## config.mk

```make
export PLATFORM = ihp-sg13g2
export DESIGN_NAME = alu_sequencer
export DESIGN_NICKNAME = d
export VERILOG_FILES = /design/src/rtl/alu_seq_pkg.sv /design/src/rtl/latency_counter.sv /design/src/rtl/alu_sequencer.sv
export SDC_FILE = /design/constraint.sdc
export NUM_CORES = 1
export LEC_CHECK = 0
export BUFFER_PORTS_ARGS = -buffer_cell sg13g2_buf_2
export CAP_MARGIN = 20
export CORE_MARGIN = 20
export CORE_UTILIZATION = 53
export DETAILED_ROUTE_END_ITERATION = 8
export GPL_TIMING_DRIVEN = 1
export PLACE_DENSITY = 0.9
export RECOVER_POWER = 100
export SLEW_MARGIN = 20
export SYNTH_ARGS = -nofsm -noshare
export SYNTH_HDL_FRONTEND = slang
export SYNTH_HIERARCHICAL = 1
export SYNTH_SLANG_ARGS = --single-unit
```

## constraint.sdc

```tcl
create_clock -name clk -period 1.68 [get_ports clk]
set_input_delay 0.336 -clock clk [delete_from_list [all_inputs] [get_ports clk]]
set_output_delay 0.336 -clock clk [all_outputs]
set_load 0.01 [all_outputs]
```

## src/rtl/alu_seq_pkg.sv

```systemverilog
// Shared types for the ALU/multiplier issue and writeback sequencer.
// The multiplier command type is also used by decode.
package alu_seq_pkg;

    localparam int MUL_EN_BIT = 3;

    typedef enum logic [2:0] {
        IDLE,
        EXEC,
        MUL_WAIT,
        WB_LO,
        WB_HI
    } alu_seq_state_t;

    typedef logic [2:0] mul_cmd_t;

endpackage

```

## src/rtl/latency_counter.sv

```systemverilog
// Loadable down-counter with a zero flag.
// Used to time multiplier occupancy.
module latency_counter #(
    parameter int W = 2
) (
    input  logic         clk,
    input  logic         reset_n,
    input  logic         load,
    input  logic [W-1:0] load_val,
    input  logic         dec,
    output logic         zero
);

    logic [W-1:0] cnt_q;
    logic [W-1:0] cnt_d;

    always_comb begin
        cnt_d = cnt_q;
        if (load) begin
            cnt_d = load_val;
        end else if (dec && (cnt_q != '0)) begin
            cnt_d = cnt_q - 1'b1;
        end
    end

    always_ff @(posedge clk or negedge reset_n) begin
        if (!reset_n) begin
            cnt_q <= '0;
        end else begin
            cnt_q <= cnt_d;
        end
    end

    assign zero = (cnt_q == '0);

endmodule

```

## src/rtl/alu_sequencer.sv

```systemverilog
// Issue/writeback controller for the ALU/multiplier execute block.
// Long multiplies write the low word first, then the high word.
module alu_sequencer
    import alu_seq_pkg::*;
#(
    parameter int MUL_LATENCY = 3,
    parameter int RA_W        = 4
) (
    input  logic            clk,
    input  logic            reset_n,
    input  logic            issue_valid,
    output logic            issue_ready,
    input  logic [3:0]      issue_mul_ctl,
    input  logic            issue_long,
    input  logic            issue_set_flags,
    input  logic [RA_W-1:0] issue_rd_lo,
    input  logic [RA_W-1:0] issue_rd_hi,
    input  logic [31:0]     out1,
    input  logic [31:0]     out2,
    input  logic [3:0]      cond_flags,
    output logic [3:0]      mul_ctl,
    output logic            wb_valid,
    output logic [RA_W-1:0] wb_addr,
    output logic [31:0]     wb_data,
    input  logic            wb_ready,
    output logic            flags_we,
    output logic [3:0]      flags,
    output logic            busy
);

    localparam int CW = $clog2(MUL_LATENCY + 1);

    alu_seq_state_t  state_q, state_d;
    logic [3:0]      mul_ctl_q, mul_ctl_d;
    logic [RA_W-1:0] rd_lo_q, rd_lo_d;
    logic [RA_W-1:0] rd_hi_q, rd_hi_d;
    logic            long_q, long_d;
    logic            set_flags_q, set_flags_d;
    logic [31:0]     hi_data_q, hi_data_d;
    logic            wb_valid_q, wb_valid_d;
    logic [RA_W-1:0] wb_addr_q, wb_addr_d;
    logic [31:0]     wb_data_q, wb_data_d;
    logic            flags_we_q, flags_we_d;
    logic [3:0]      flags_q, flags_d;

    logic     cnt_load;
    logic     cnt_dec;
    logic     cnt_zero;
    logic     capture;
    logic     is_mul;
    mul_cmd_t cmd;

    assign is_mul = issue_mul_ctl[MUL_EN_BIT];
    assign cmd    = mul_cmd_t'(issue_mul_ctl[2:0]);

    latency_counter #(.W(CW)) u_cnt (
        .clk      (clk),
        .reset_n  (reset_n),
        .load     (cnt_load),
        .load_val (CW'(MUL_LATENCY - 1)),
        .dec      (cnt_dec),
        .zero     (cnt_zero)
    );

    always_comb begin
        state_d     = state_q;
        mul_ctl_d   = mul_ctl_q;
        rd_lo_d     = rd_lo_q;
        rd_hi_d     = rd_hi_q;
        long_d      = long_q;
        set_flags_d = set_flags_q;
        hi_data_d   = hi_data_q;
        wb_valid_d  = wb_valid_q;
        wb_addr_d   = wb_addr_q;
        wb_data_d   = wb_data_q;
        flags_d     = flags_q;
        flags_we_d  = 1'b0;
        cnt_load    = 1'b0;
        cnt_dec     = 1'b0;
        capture     = 1'b0;

        unique case (state_q)
            IDLE: begin
                if (issue_valid) begin
                    mul_ctl_d   = {is_mul, cmd};
                    rd_lo_d     = issue_rd_lo;
                    rd_hi_d     = issue_rd_hi;
                    long_d      = issue_long & is_mul;
                    set_flags_d = issue_set_flags;
                    state_d     = is_mul ? MUL_WAIT : EXEC;
                    cnt_load    = is_mul;
                end
            end
            EXEC: capture = 1'b1;
            MUL_WAIT: begin
                capture = cnt_zero;
                cnt_dec = !cnt_zero;
            end
            WB_LO: begin
                if (wb_ready) begin
                    if (long_q) begin
                        state_d   = WB_HI;
                        wb_addr_d = rd_hi_q;
                        wb_data_d = hi_data_q;
                    end else begin
                        state_d    = IDLE;
                        wb_valid_d = 1'b0;
                        mul_ctl_d  = '0;
                    end
                end
            end
            WB_HI: begin
                if (wb_ready) begin
                    state_d    = IDLE;
                    wb_valid_d = 1'b0;
                    mul_ctl_d  = '0;
                end
            end
            default: state_d = IDLE;
        endcase

        // Low word goes out first; the high word waits in hi_data.
        if (capture) begin
            state_d    = WB_LO;
            wb_valid_d = 1'b1;
            wb_addr_d  = rd_lo_q;
            wb_data_d  = long_q ? out2 : out1;
            hi_data_d  = out1;
            flags_d    = cond_flags;
            flags_we_d = set_flags_q;
        end
    end

    always_ff @(posedge clk or negedge reset_n) begin
        if (!reset_n) begin
            state_q     <= IDLE;
            mul_ctl_q   <= '0;
            rd_lo_q     <= '0;
            rd_hi_q     <= '0;
            long_q      <= 1'b0;
            set_flags_q <= 1'b0;
            hi_data_q   <= '0;
            wb_valid_q  <= 1'b0;
            wb_addr_q   <= '0;
            wb_data_q   <= '0;
            flags_we_q  <= 1'b0;
            flags_q     <= '0;
        end else begin
            state_q     <= state_d;
            mul_ctl_q   <= mul_ctl_d;
            rd_lo_q     <= rd_lo_d;
            rd_hi_q     <= rd_hi_d;
            long_q      <= long_d;
            set_flags_q <= set_flags_d;
            hi_data_q   <= hi_data_d;
            wb_valid_q  <= wb_valid_d;
            wb_addr_q   <= wb_addr_d;
            wb_data_q   <= wb_data_d;
            flags_we_q  <= flags_we_d;
            flags_q     <= flags_d;
        end
    end

    assign issue_ready = (state_q == IDLE);
    assign busy        = (state_q != IDLE);
    assign mul_ctl     = mul_ctl_q;
    assign wb_valid    = wb_valid_q;
    assign wb_addr     = wb_addr_q;
    assign wb_data     = wb_data_q;
    assign flags_we    = flags_we_q;
    assign flags       = flags_q;

endmodule

```

# Word level (Yosys, flattened, before mapping)

Index checks and enable logic that the tools add are counted.
Widths: inputs -> output; s select.

Logic and storage cells: 79
Output and inout port bits: 48
Bits of input ports: 86
Register bits: 93

Mux-type cells: 33
Bitwise logic cells: 1
Equal/unequal tests: 13
Reduce and logical (&&, ||, !) cells: 18
Add/subtract/negate cells: 1

Operators with widths:

| kind               | count |
|---|---|
| $mux 32            | 5 |
| $mux 4             | 8 |
| $mux 3             | 5 |
| $pmux 3 s4         | 1 |
| $pmux 4 s3         | 1 |
| $reduce_bool 2->1  | 5 |
| $ne 3x3->1 const B | 3 |
| $reduce_bool 3->1  | 3 |
| $mux 1             | 8 |
| $ne 2x2->1 const B | 4 |
| $reduce_and 4->1   | 2 |
| $eq 3x2->1 const B | 2 |
| $mux 2             | 3 |
| $reduce_and 5->1   | 1 |
| $pmux 1 s2         | 2 |
| $eq 3x1->1 const B | 1 |
| $eq 3x3->1 const B | 1 |
| $logic_not 3->1    | 1 |
| $ne 3x2->1 const B | 1 |
| $reduce_and 3->1   | 1 |
| $logic_not 2->1    | 1 |
| $ne 2x1->1 const B | 1 |
| $reduce_and 2->1   | 1 |
| $reduce_or 2->1    | 1 |
| 4 further kinds    | 4 |

# Logic depth before layout (Yosys ltp)

Gate-level depths: netlist of run 1.

Word-level depth: 6
Gate-level depth with buffers: 8
Mapped depth without buffers: 5

# Hierarchy

Netlist of run 1, hierarchy kept.

By module, submodules not included:

| module          | cells each | instances | area an instance (µm²) |
|---|---|---|---|
| alu_sequencer   | 309        | 1         | 7925.2 |
| latency_counter | 11         | 1         | 176.0 |

# Worst setup path before layout of run 1

OpenSTA, ideal clock, no wires.

Path kind: register to register
Start point: register u_cnt.cnt_q[0]
End point: register flags_q[0] (netlist: flags[0])
Arrival: 1049 ps
Setup slack: 510 ps
Data required time: 1558 ps
Cell stages (with the launch flop): 9
Library setup time: 122 ps
Period minus slack after synthesis: 1170 ps
Path buffers: 3
Cell sequence: dfrbpq_1 nor2_1 nand3b_1 o21ai_1 buf_8 nor2b_2 buf_8 buf_8 mux2_1

Cells in the longest elaborated chain, start to end: 2

Ends and longest elaborated chain:

| item                   | line                  | RTL |
|---|---|---|
| from (decl)            | latency_counter.sv:14 | `logic [W-1:0] cnt_q;` |
| from (signal assigned) | latency_counter.sv:30 | `cnt_q <= cnt_d;` |
| $logic_not 2->1        | latency_counter.sv:34 | `assign zero = (cnt_q == '0);` |
| net cnt_zero           | alu_sequencer.sv:48   | `logic cnt_zero;` |
| $pmux 1 s2             | alu_sequencer.sv:82   | `unique case (state_q)` |
| to (signal assigned)   | alu_sequencer.sv:160  | `flags_q <= flags_d;` |
| to (decl)              | alu_sequencer.sv:44   | `logic [3:0] flags_q, flags_d;` |

The timed path passes the listed nets, and every way through them passes these cells.
A chain may end at the register's enable or synchronous reset.

# Worst setup path in the final report of run 1

Start point: register u_cnt.cnt_q[0]
End point: register hi_data_q[11]

Cells in the longest elaborated chain, start to end: 2

Ends and longest elaborated chain:

| item                 | line                  | RTL |
|---|---|---|
| $logic_not 2->1      | latency_counter.sv:34 |  |
| net cnt_zero         | alu_sequencer.sv:48   |  |
| $pmux 1 s2           | alu_sequencer.sv:82   |  |
| to (signal assigned) | alu_sequencer.sv:155  | `hi_data_q <= hi_data_d;` |
| to (decl)            | alu_sequencer.sv:39   | `logic [31:0] hi_data_q, hi_data_d;` |

The timed path passes the listed nets, and every way through them passes these cells.

==> results of run 1 <==
## registers in the layout, indices dropped and copies added (netlist names)
name         count
wb_addr          4
rd_hi_q          4
flags_we         1
state_q          3
hi_data_q       32
long_q           1
rd_lo_q          4
wb_valid         1
wb_data         32
mul_ctl          4
set_flags_q      1
flags            4
u_cnt/cnt_q      2
## placed cells by master, fill, tap and decap left out, types with 2 or more instances in the layout
master | netlist | routed
dfrbpq_1 | 93 | 93
inv_1 | 7 | 10
nand2_1 | 6 | 6
o21ai_1 | 6 | 6
buf_2 | 9 | 90
a221oi_1 | 2 | 2
a21o_1 | 2 | 2
and2_1 | 6 | 6
nor2_1 | 6 | 6
mux2_1 | 154 | 154
nand3b_1 | 3 | 3
buf_1 | 3 | 88
a21oi_1 | 2 | 2
buf_8 | 3 | 17
a22oi_1 | 4 | 4
## power by group through the flow
stage                     clock network (mW)  registers (mW)  logic [mW]
after floorplan                            0            4.99        2.93
after global placement                     0            5.00        3.80
after detailed placement                   0            5.03        3.90
after CTS                               1.29            5.00        3.92
after global routing                    1.38            5.07        4.03
final                                   1.26            4.99        3.72
## cell families after synthesis
family / after synthesis / share of synthesized area, %
buffers and inverters: 28 / 3.99
multiplexers: 154 / 34.5
AO/OA/AOI/OAI: 16 / 2.10
other: 2 / 0.179
flip-flops: 93 / 56.2
AND/OR/NAND/NOR: 27 / 3.00
## worst max-delay path by stage
stage | startpoint | endpoint | slack [ns] | cells after the start
2_1_floorplan | u_cnt/cnt_q[0]$_DFFE_PN0P_ | flags[0]$_DFFE_PN0P_ | 0.51 | 8
3_3_place_gp | wb_ready | wb_data[17]$_DFFE_PN0P_ | 0.31 | 7
3_5_place_dp | u_cnt/cnt_q[0]$_DFFE_PN0P_ | wb_data[23]$_DFFE_PN0P_ | 0.19 | 7
4_1_cts | u_cnt/cnt_q[0]$_DFFE_PN0P_ | wb_data[20]$_DFFE_PN0P_ | 0.17 | 7
5_1_grt | u_cnt/cnt_q[0]$_DFFE_PN0P_ | hi_data_q[3]$_DFFE_PN0P_ | 0.03 | 7
6_report | u_cnt/cnt_q[0]$_DFFE_PN0P_ | hi_data_q[11]$_DFFE_PN0P_ | 0.18 | 7
## final cells by class
| class | count | area, µm² |
|---|---|---|
| sequential | 93 | 4560 |
| tie | 2 | 14.5 |
| fill | 662 | 4740 |
| multi-input combinational | 197 | 3210 |
| timing repair buffer | 179 | 1480 |
| clock inverter | 3 | 16.3 |
| inverter | 8 | 45.4 |
| clock buffer | 17 | 392 |
## synth_stat cells
library cell and instances:
inv_1 7, nand2_1 6, mux2_1 154, a21oi_1 2, buf_4 4, or2_1 1
a21o_1 2, a221oi_1 2, a22oi_1 4, and3_1 1, dfrbpq_1 93, nor3_1 1
nor4_1 1, o21ai_1 6, buf_8 3, tielo 1, tiehi 1, and2_1 6
nor2_1 6, nor2b_1 1, buf_1 3, buf_16 1, nand3b_1 3, inv_2 1
buf_2 9, nor2b_2 1
## routing by layer
metal | global-route usage [%] | routed length [µm] | vias up | part of all wire [%]
Metal1 | - | - | 1578 | -
Metal4 | 0 | 95 | 0 | 0.62
Metal3 | 13.0 | 7010 | 20 | 45
Metal2 | 19.8 | 8340 | 1315 | 54
Metal5 | 0 | 0 | - | 0
## critical path, cell delays in order (launching register included)
cell and delay, ns:
dfrbpq_1 0.20, nor2_1 0.15, nand3b_1 0.16, o21ai_1 0.14, nor2b_2 0.26, buf_8 0.14
buf_1 0.16, mux2_1 0.19
## stage by stage
step	power, mW	utilization (%)
floorplan	7.92	-
global placement	8.79	65.2
detailed placement	8.93	65.2
CTS	10.2	68.0
global route	10.5	67.2
finish	9.97	67.2
==> flow_summary.toml, run 1 <==
[status]
status = "complete, but fails checks"
violations = "fanout limit"

[die]
start_util_pct = 56.0
die-width_um = 164
io_pins = 134
core_area_um2 = 14500
tap-cell-count = 0
fp.dieArea_um2 = 26800
fp-row-count = 31
die-height_um = 164

[synth]
synth.avg_cell_area_um2 = 25.3
yosys.area.top_type = "dfrbpq_1"
yosys.area.top_type_share_pct = 56.2
synth_cell_types = 26
syn-instance-count = 320
synth_seq_cells = 93
syn_nets = 406
yosysWarningCount = 4
synth_area_leaders = "dfrbpq_1, mux2_1, buf_2"
syn_area_um2 = 8100
yosysSeqAreaShare_pct = 56.2

[power_and_ir_drop]
p_sw_mw = 2.36
cellLeakagePower_nw = 366
comb_power_share_pct = 37.3
power.internal_mw = 7.61
ir_worst_vdd_mv = 17.1
swShare_pct = 23.7
pwr-share-seq_pct = 50.0
clkPwrFrac_pct = 12.7
powerDensity_nw_per_um2 = 1030

[cts]
clock-sinks = 93
root_buffer = "buf_4"
clk_latency_ns = 0.34
htreeDepth = 4
cts_resized = 0
tritoncts = "done"
cts_buffers = 17
post-cts-setup-buffers = 0
clk_pin_slew_ns = 0.04
clockBufferDepth = 2
hold_buffers = 0

[global_route]
antenna_found_initial = 0
track_usage_pct = 8.03
overflow = 0
grt_start_max_net_pins = 17
grt_pass1_vias = 3344
grt_pass1_wl_um = 23600

[critical_path]
critPathMaxFanout = 8
reg2reg_to = "hi_data_q[11]$_DFFE_PN0P_"
regToRegSetupSlack_ns = 0.18
required_ns = 1.90
crit_path_start_kind = "flip-flop"
path_class = "flip-flop to flip-flop"
reg2reg_from = "u_cnt/cnt_q[0]$_DFFE_PN0P_"
reg2reg_depth = 7
cp-end-kind = "flip-flop"
critPathArrivalTime_ns = 1.72

[finish]
stdcell_area_um2 = 9710
post_route_cells_drive_above_1_share_pct = 22.0
nets = 584
num_antenna_cells = 0
areaGrowthSynthToFinish_pct = 19.9
fin_cells = 499

[timing]
setup_viol = 0
post-route-min-period_ns = 1.50
clock.fmax_ghz = 0.665
finalClockSkew_ns = 0.00705
drv_fanout = 1
relSlewSlack_pct = 89.8
fin_ws_ns = 0.176
hold_viol_final = 0
timing.hold.ws_ns = 0.186
finalCritPeriodShare_pct = 89.5
fin_setup_tns_ns = 0
rsz0062_at_grt = "false"
worstMarginPinSlew_ns = 0.255
final_max_slew_viol_count = 0

[route]
viasPerCell = 5.84
wl_per_cell_um = 30.9
vias = 2913
drt_wl_total_um = 15400
ant_nets = 0
drtPass1Iterations = 5
drt_iter0_markers = 110
post-route-drc-count = 0

[place]
pre_cts_ws_ns = 0.190
placed_cells = 479
port_buffers = 133
postPlaceCellArea_um2 = 9420
post-dp-hpwl_um = 12700
place_congestion = 0.589

[run]
cap_violations = 0

[hold_path]
min_to = "long_q$_DFFE_PN0P_"
hold_start = "issue_long"
min_path_cells = 3
hp-class = "input pin to flip-flop"
Note: power is estimated with default switching activity, not from simulation.
==> run 2, diff against run 1 <==
- BUFFER_PORTS_ARGS: -buffer_cell sg13g2_buf_2 -> -buffer_cell sg13g2_buf_1
- clock period: 1.68 -> 1.5 ns (I/O delays scaled with it)
==> run 2 against run 1 <==
Against the previous run: the run still ends with fanout limit unresolved; register-to-register slack lost 0.04 ns; clock power increased by 10%; flip-flop and latch count unchanged; worst hold slack lost 0.040 ns; combinational power is 13% higher; worst setup slack worse by 0.043 ns; critical path depth unchanged; critical path type unchanged; highest routed layer is now Metal5.
==> flow_summary.toml, run 2 (synthesis results as in run 1) <==
[route]
wl_per_cell_um = 30.1
drt_wl_total_um = 15300
ant_nets = 0
wl_metal2_um = 8350
wl_metal3_um = 6740
post-route-drc-count = 0
dr_wl_metal4_um = 146
drt_iter0_markers = 100
drtPass1Iterations = 4
viasPerCell = 5.79
vias = 2932

[status]
status = "complete, but fails checks"
violations = "fanout limit"

[finish]
areaGrowthSynthToFinish_pct = 18.7
post_route_cells_drive_above_1_share_pct = 5.53
nets = 591
mostFrequentLayoutCells = "buf_1, mux2_1, dfrbpq_1"
final_common_cell = "buf_1"
num_antenna_cells = 0
stdcell_area_um2 = 9620
fin_cells = 506
final_util_pct = 66.5

[timing]
post-route-min-period_ns = 1.37
finalClockSkew_ns = 0.00311
fin_setup_tns_ns = 0
finalCritPeriodShare_pct = 91.2
relSlewSlack_pct = 89.8
drv_fanout = 1
final_max_slew_viol_count = 0
clock.fmax_ghz = 0.731
setup_viol = 0
worstMarginPinSlew_ns = 0.255
hold_viol_final = 0
rsz0062_at_grt = "false"

[place]
port_buffers = 133
post-dp-hpwl_um = 12400
place_congestion = 0.592
placed_cells = 486
postPlaceCellArea_um2 = 9240

[power_and_ir_drop]
cellLeakagePower_nw = 373
powerDensity_nw_per_um2 = 1160
ir_worst_vdd_mv = 16.6

[cts]
tritoncts = "done"
root_buffer = "buf_4"
hold_buffers = 0
post-cts-setup-buffers = 0
cts_buffers = 17
clk_latency_ns = 0.33
htreeDepth = 4
clk_pin_slew_ns = 0.03
clockBufferDepth = 2
clock-sinks = 93
cts_resized = 0

[critical_path]
path_depth = 7
startpoint = "u_cnt/cnt_q[0]$_DFFE_PN0P_"
crit_path_end = "wb_data[28]$_DFFE_PN0P_"
reg2reg_from = "u_cnt/cnt_q[0]$_DFFE_PN0P_"
path_cells = "nor2_1, nand3b_1, o21ai_1, buf_2, buf_1, mux2_1, mux2_1"
path_class = "flip-flop to flip-flop"
crit_path_start_kind = "flip-flop"
critPathMaxFanout = 8
required_ns = 1.72
crit_family = "buffers and inverters"
worst_path_most_repeated_cell = "mux2_1"
reg2reg_to = "wb_data[28]$_DFFE_PN0P_"
regToRegSetupSlack_ns = 0.13
reg2reg_depth = 7
cpMaxStageDelayCell = "buf_1"
cp-end-kind = "flip-flop"
critical_path.max_stage_delay_ns = 0.24
critPathArrivalTime_ns = 1.59
path_buf_inv = 2

[die]
die-width_um = 164
tap-cell-count = 0
io_pins = 134
start_util_pct = 56.0
die-height_um = 164
core_area_um2 = 14500
fp-row-count = 31
fp.dieArea_um2 = 26800

[global_route]
grt_pass1_wl_um = 23000
grt_start_max_net_pins = 17
grt_pass1_vias = 3224
antenna_found_initial = 0
overflow = 0
track_usage_pct = 7.85

[run]
cap_violations = 0

[hold_path]
hp-class = "input pin to flip-flop"
-- run 2: changes by cell type in the layout (fill, tap and decap cells not counted), sizes merged --
| cell | delta |
|---|---|
| buf | +7 |
-- run 2: area by class of cell --
cell class | instances | area [µm²]
tie | 2 | 14.5
inverter | 8 | 45.4
timing repair buffer | 186 | 1380
fill | 634 | 4840
clock inverter | 3 | 16.3
clock buffer | 17 | 392
sequential | 93 | 4560
multi-input combinational | 197 | 3210
-- run 2: tightest hold or removal path, stage by stage --
cell and delay [ns]:
buf_1 0.05, nand2_1 0.04, o21ai_1 0.05
-- run 2: worst min-delay path by stage --
| stage | startpoint | end | depth (start not counted) |
|---|---|---|---|
| after global placement | set_flags_q$_DFFE_PN0P_ | flags_we$_DFF_PN0_ | 1 |
| after floorplan | set_flags_q$_DFFE_PN0P_ | flags_we$_DFF_PN0_ | 1 |
| after global routing | issue_set_flags | set_flags_q$_DFFE_PN0P_ | 2 |
| after detailed placement | set_flags_q$_DFFE_PN0P_ | flags_we$_DFF_PN0_ | 1 |
| final | issue_long | long_q$_DFFE_PN0P_ | 3 |
| after CTS | issue_set_flags | set_flags_q$_DFFE_PN0P_ | 2 |
-- run 2: metal layers --
layer	track usage (%)	part of all wire (%)	vias to the layer above
Metal2	19.9	55	1296
Metal1	-	-	1597
Metal5	0	0.12	-
Metal3	12.4	44	35
Metal4	0	0.96	4
-- run 2: stage by stage --
stage          total power, mW  setup WS [ns]  hold slack (ns)
6_report                  11.2          0.132            0.145
5_1_grt                   11.7         0.0121            0.122
4_1_cts                   11.3         0.0891            0.139
3_5_place_dp              9.87          0.103            0.271
3_3_place_gp              9.71          0.142            0.267
2_1_floorplan             8.87          0.330            0.255
-- run 2: report_power, final --
part / switching [mW] / internal (mW)
Combinational: 1.64 / 2.58
Clock: 0.577 / 0.810
Sequential: 0.433 / 5.15
==> run 3, diff against run 2 <==
- CAP_MARGIN: 20 -> 40
- SYNTH_HIERARCHICAL: 1 -> default
==> run 3 against run 2 <==
Against the previous run: the flow still finishes with violations (fanout limit); sequential share of layout area up 0.86 points; first-iteration DRC count up 3.0%; clock skew down 0.00054 ns; combinational power down 17%; design area down 1.8%; non-clock buffer count down 8; via count up 0.55%; area after synthesis down 0.87%; register-to-register slack better by 0.04 ns; power down 6.8%; critical endpoint is now wb_data[30]$_DFFE_PN0P_; largest cell class unchanged.
==> flow_summary.toml, run 3 <==
[critical_path]
cpMaxStageDelayCell = "dfrbpq_1"
worst_path_most_repeated_cell = "mux2_1"
path_cells = "nor2b_1, nand3_1, buf_4, buf_2, mux2_1, mux2_1"
path_class = "flip-flop to flip-flop"
path_buf_inv = 2
critPathArrivalTime_ns = 1.54
required_ns = 1.71
cp-end-kind = "flip-flop"
critPathMaxFanout = 8
critical_path.max_stage_delay_ns = 0.24
crit_family = "simple AND/OR/NAND/NOR gates"
crit_path_start_kind = "flip-flop"

[cts]
clockBufferDepth = 2
tritoncts = "done"
htreeDepth = 4
post-cts-setup-buffers = 0
clock-sinks = 93
cts_buffers = 17
clk_pin_slew_ns = 0.03
clk_latency_ns = 0.33
root_buffer = "buf_4"
cts_resized = 0
hold_buffers = 0

[synth]
yosys_most_used_dff = "dfrbpq_1"
synth.avg_cell_area_um2 = 25.7
yosysWarningCount = 1
synth_cell_types = 20
yosys.area.top_type_share_pct = 56.7
synth_compound_area_share_pct = 1.67
synth_most_common_cell = "mux2_1"
muxShareOfSynthArea_pct = 34.1
syn-instance-count = 313
ys_top_cells_by_count = "mux2_1, dfrbpq_1, nand2_1, o21ai_1, inv_1"
synth_seq_cells = 93
syn_area_um2 = 8030
synth_comb_area_leader = "multiplexers"
synth_area_leaders = "dfrbpq_1, mux2_1, buf_16"
yosys.area.top_type = "dfrbpq_1"
yosys.area_share.simple_pct = 2.87
synth_xor_area_share_pct = 0
yosysSeqAreaShare_pct = 56.7
syn_nets = 399

[finish]
fillers = 675
areaGrowthSynthToFinish_pct = 17.6
seq_area_um2 = 4560
multi_input_area_um2 = 3100
fin_cells = 493
final_common_cell = "buf_1"
num_antenna_cells = 0
stdcell_area_um2 = 9440
nets = 578
mostFrequentLayoutCells = "buf_1, mux2_1, dfrbpq_1"
post_route_cells_drive_above_1_share_pct = 4.87

[global_route]
antenna_found_initial = 0
grt_pass1_wl_um = 23500
overflow = 0
grt_pass1_vias = 3312
track_usage_pct = 7.93
grt_start_max_net_pins = 17

[power_and_ir_drop]
ir_worst_vdd_mv = 12.3
p_total_mw = 10.4
powerDensity_nw_per_um2 = 1100
cellLeakagePower_nw = 376

[hold_path]
hp-class = "input pin to flip-flop"

[run]
cap_violations = 0

[die]
fp.dieArea_um2 = 26600
tap-cell-count = 0
start_util_pct = 55.8
die-width_um = 163
fp-row-count = 31
core_area_um2 = 14400
io_pins = 134
die-height_um = 163

[place]
port_buffers = 133
place_congestion = 0.570
placed_cells = 473
post-dp-hpwl_um = 12400
pre_cts_ws_ns = 0.109
postPlaceCellArea_um2 = 9080

[timing]
finalCritPeriodShare_pct = 88.3
hold_viol_final = 0
post-route-min-period_ns = 1.32
clock.fmax_ghz = 0.755
rsz0062_at_grt = "false"
final_max_slew_viol_count = 0
fin_ws_ns = 0.175
relSlewSlack_pct = 89.6
worstMarginPinSlew_ns = 0.261
drv_fanout = 1
setup_viol = 0
finalClockSkew_ns = 0.00257
fin_setup_tns_ns = 0

[route]
drtPass1Iterations = 4
post-route-drc-count = 0
wl_per_cell_um = 31.0
routed.top_layer = "Metal5"
vias = 2948
ant_nets = 0
drt_iter0_markers = 103
dr_wl_metal4_um = 159
drt_wl_total_um = 15300
wl_metal3_um = 6840
viasPerCell = 5.98
wl_metal2_um = 8270

[status]
status = "complete, but fails checks"
violations = "fanout limit"
## run 3: metrics by stage
stage | hold WS (ns) | utilization [%]
finish | 0.131 | 65.6
global placement | 0.266 | 63.1
global route | 0.0865 | 65.6
detailed placement | 0.281 | 63.1
floorplan | 0.256 | -
CTS | 0.110 | 65.9
## run 3: tightest hold or removal path: cells and delay by family
| kind | cells | cell delay (ns) |
|---|---|---|
| AOI/OAI and AO/OA | 1 | 0.04 |
| buffers and inverters | 1 | 0.05 |
| and+or+nand+nor | 1 | 0.03 |
## run 3: metal layers
metal | global-route usage (%) | vias to the layer above
Metal2 | 20.1 | 1369
Metal5 | 0 | -
Metal1 | - | 1549
Metal4 | 0.121 | 4
Metal3 | 12.4 | 26
## run 3: path summary, 6_finish.rpt
path                                               from                   endpoint  slack [ns]  depth (start not counted)
worst min register to register  set_flags_q$_DFFE_PN0P_         flags_we$_DFF_PN0_        0.29                          2
worst min-delay path                   issue_mul_ctl[1]     mul_ctl[1]$_DFFE_PN0P_        0.13                          3
min in group asynchronous                       reset_n         flags_we$_DFF_PN0_        0.41                          2
worst max register to register   state_q[1]$_DFFE_PN0P_    wb_data[30]$_DFFE_PN0P_        0.18                          6
max in group asynchronous                       reset_n  hi_data_q[29]$_DFFE_PN0P_        0.72                          3
worst max-delay path             state_q[1]$_DFFE_PN0P_    wb_data[30]$_DFFE_PN0P_        0.18                          6
## run 3: cells by family (layout without fill, tap and decap cells)
logic type	after synthesis	count (layout)
compound gates	14	14
flops	93	93
mux	151	151
buf+inv	28	208
simple gates	27	27
## run 3: power by group
group	switching (mW)	internal (mW)
Sequential	0.437	5.09
Clock	0.591	0.809
Combinational	1.37	2.13
Total	2.40	8.03
## run 3: final cells by class
cell class	instances	share of cell area, %
clock inverter	3	0.173
sequential	93	48.2
clock buffer	17	4.15
inverter	10	0.576
timing repair buffer	178	14.0
multi-input combinational	192	32.8
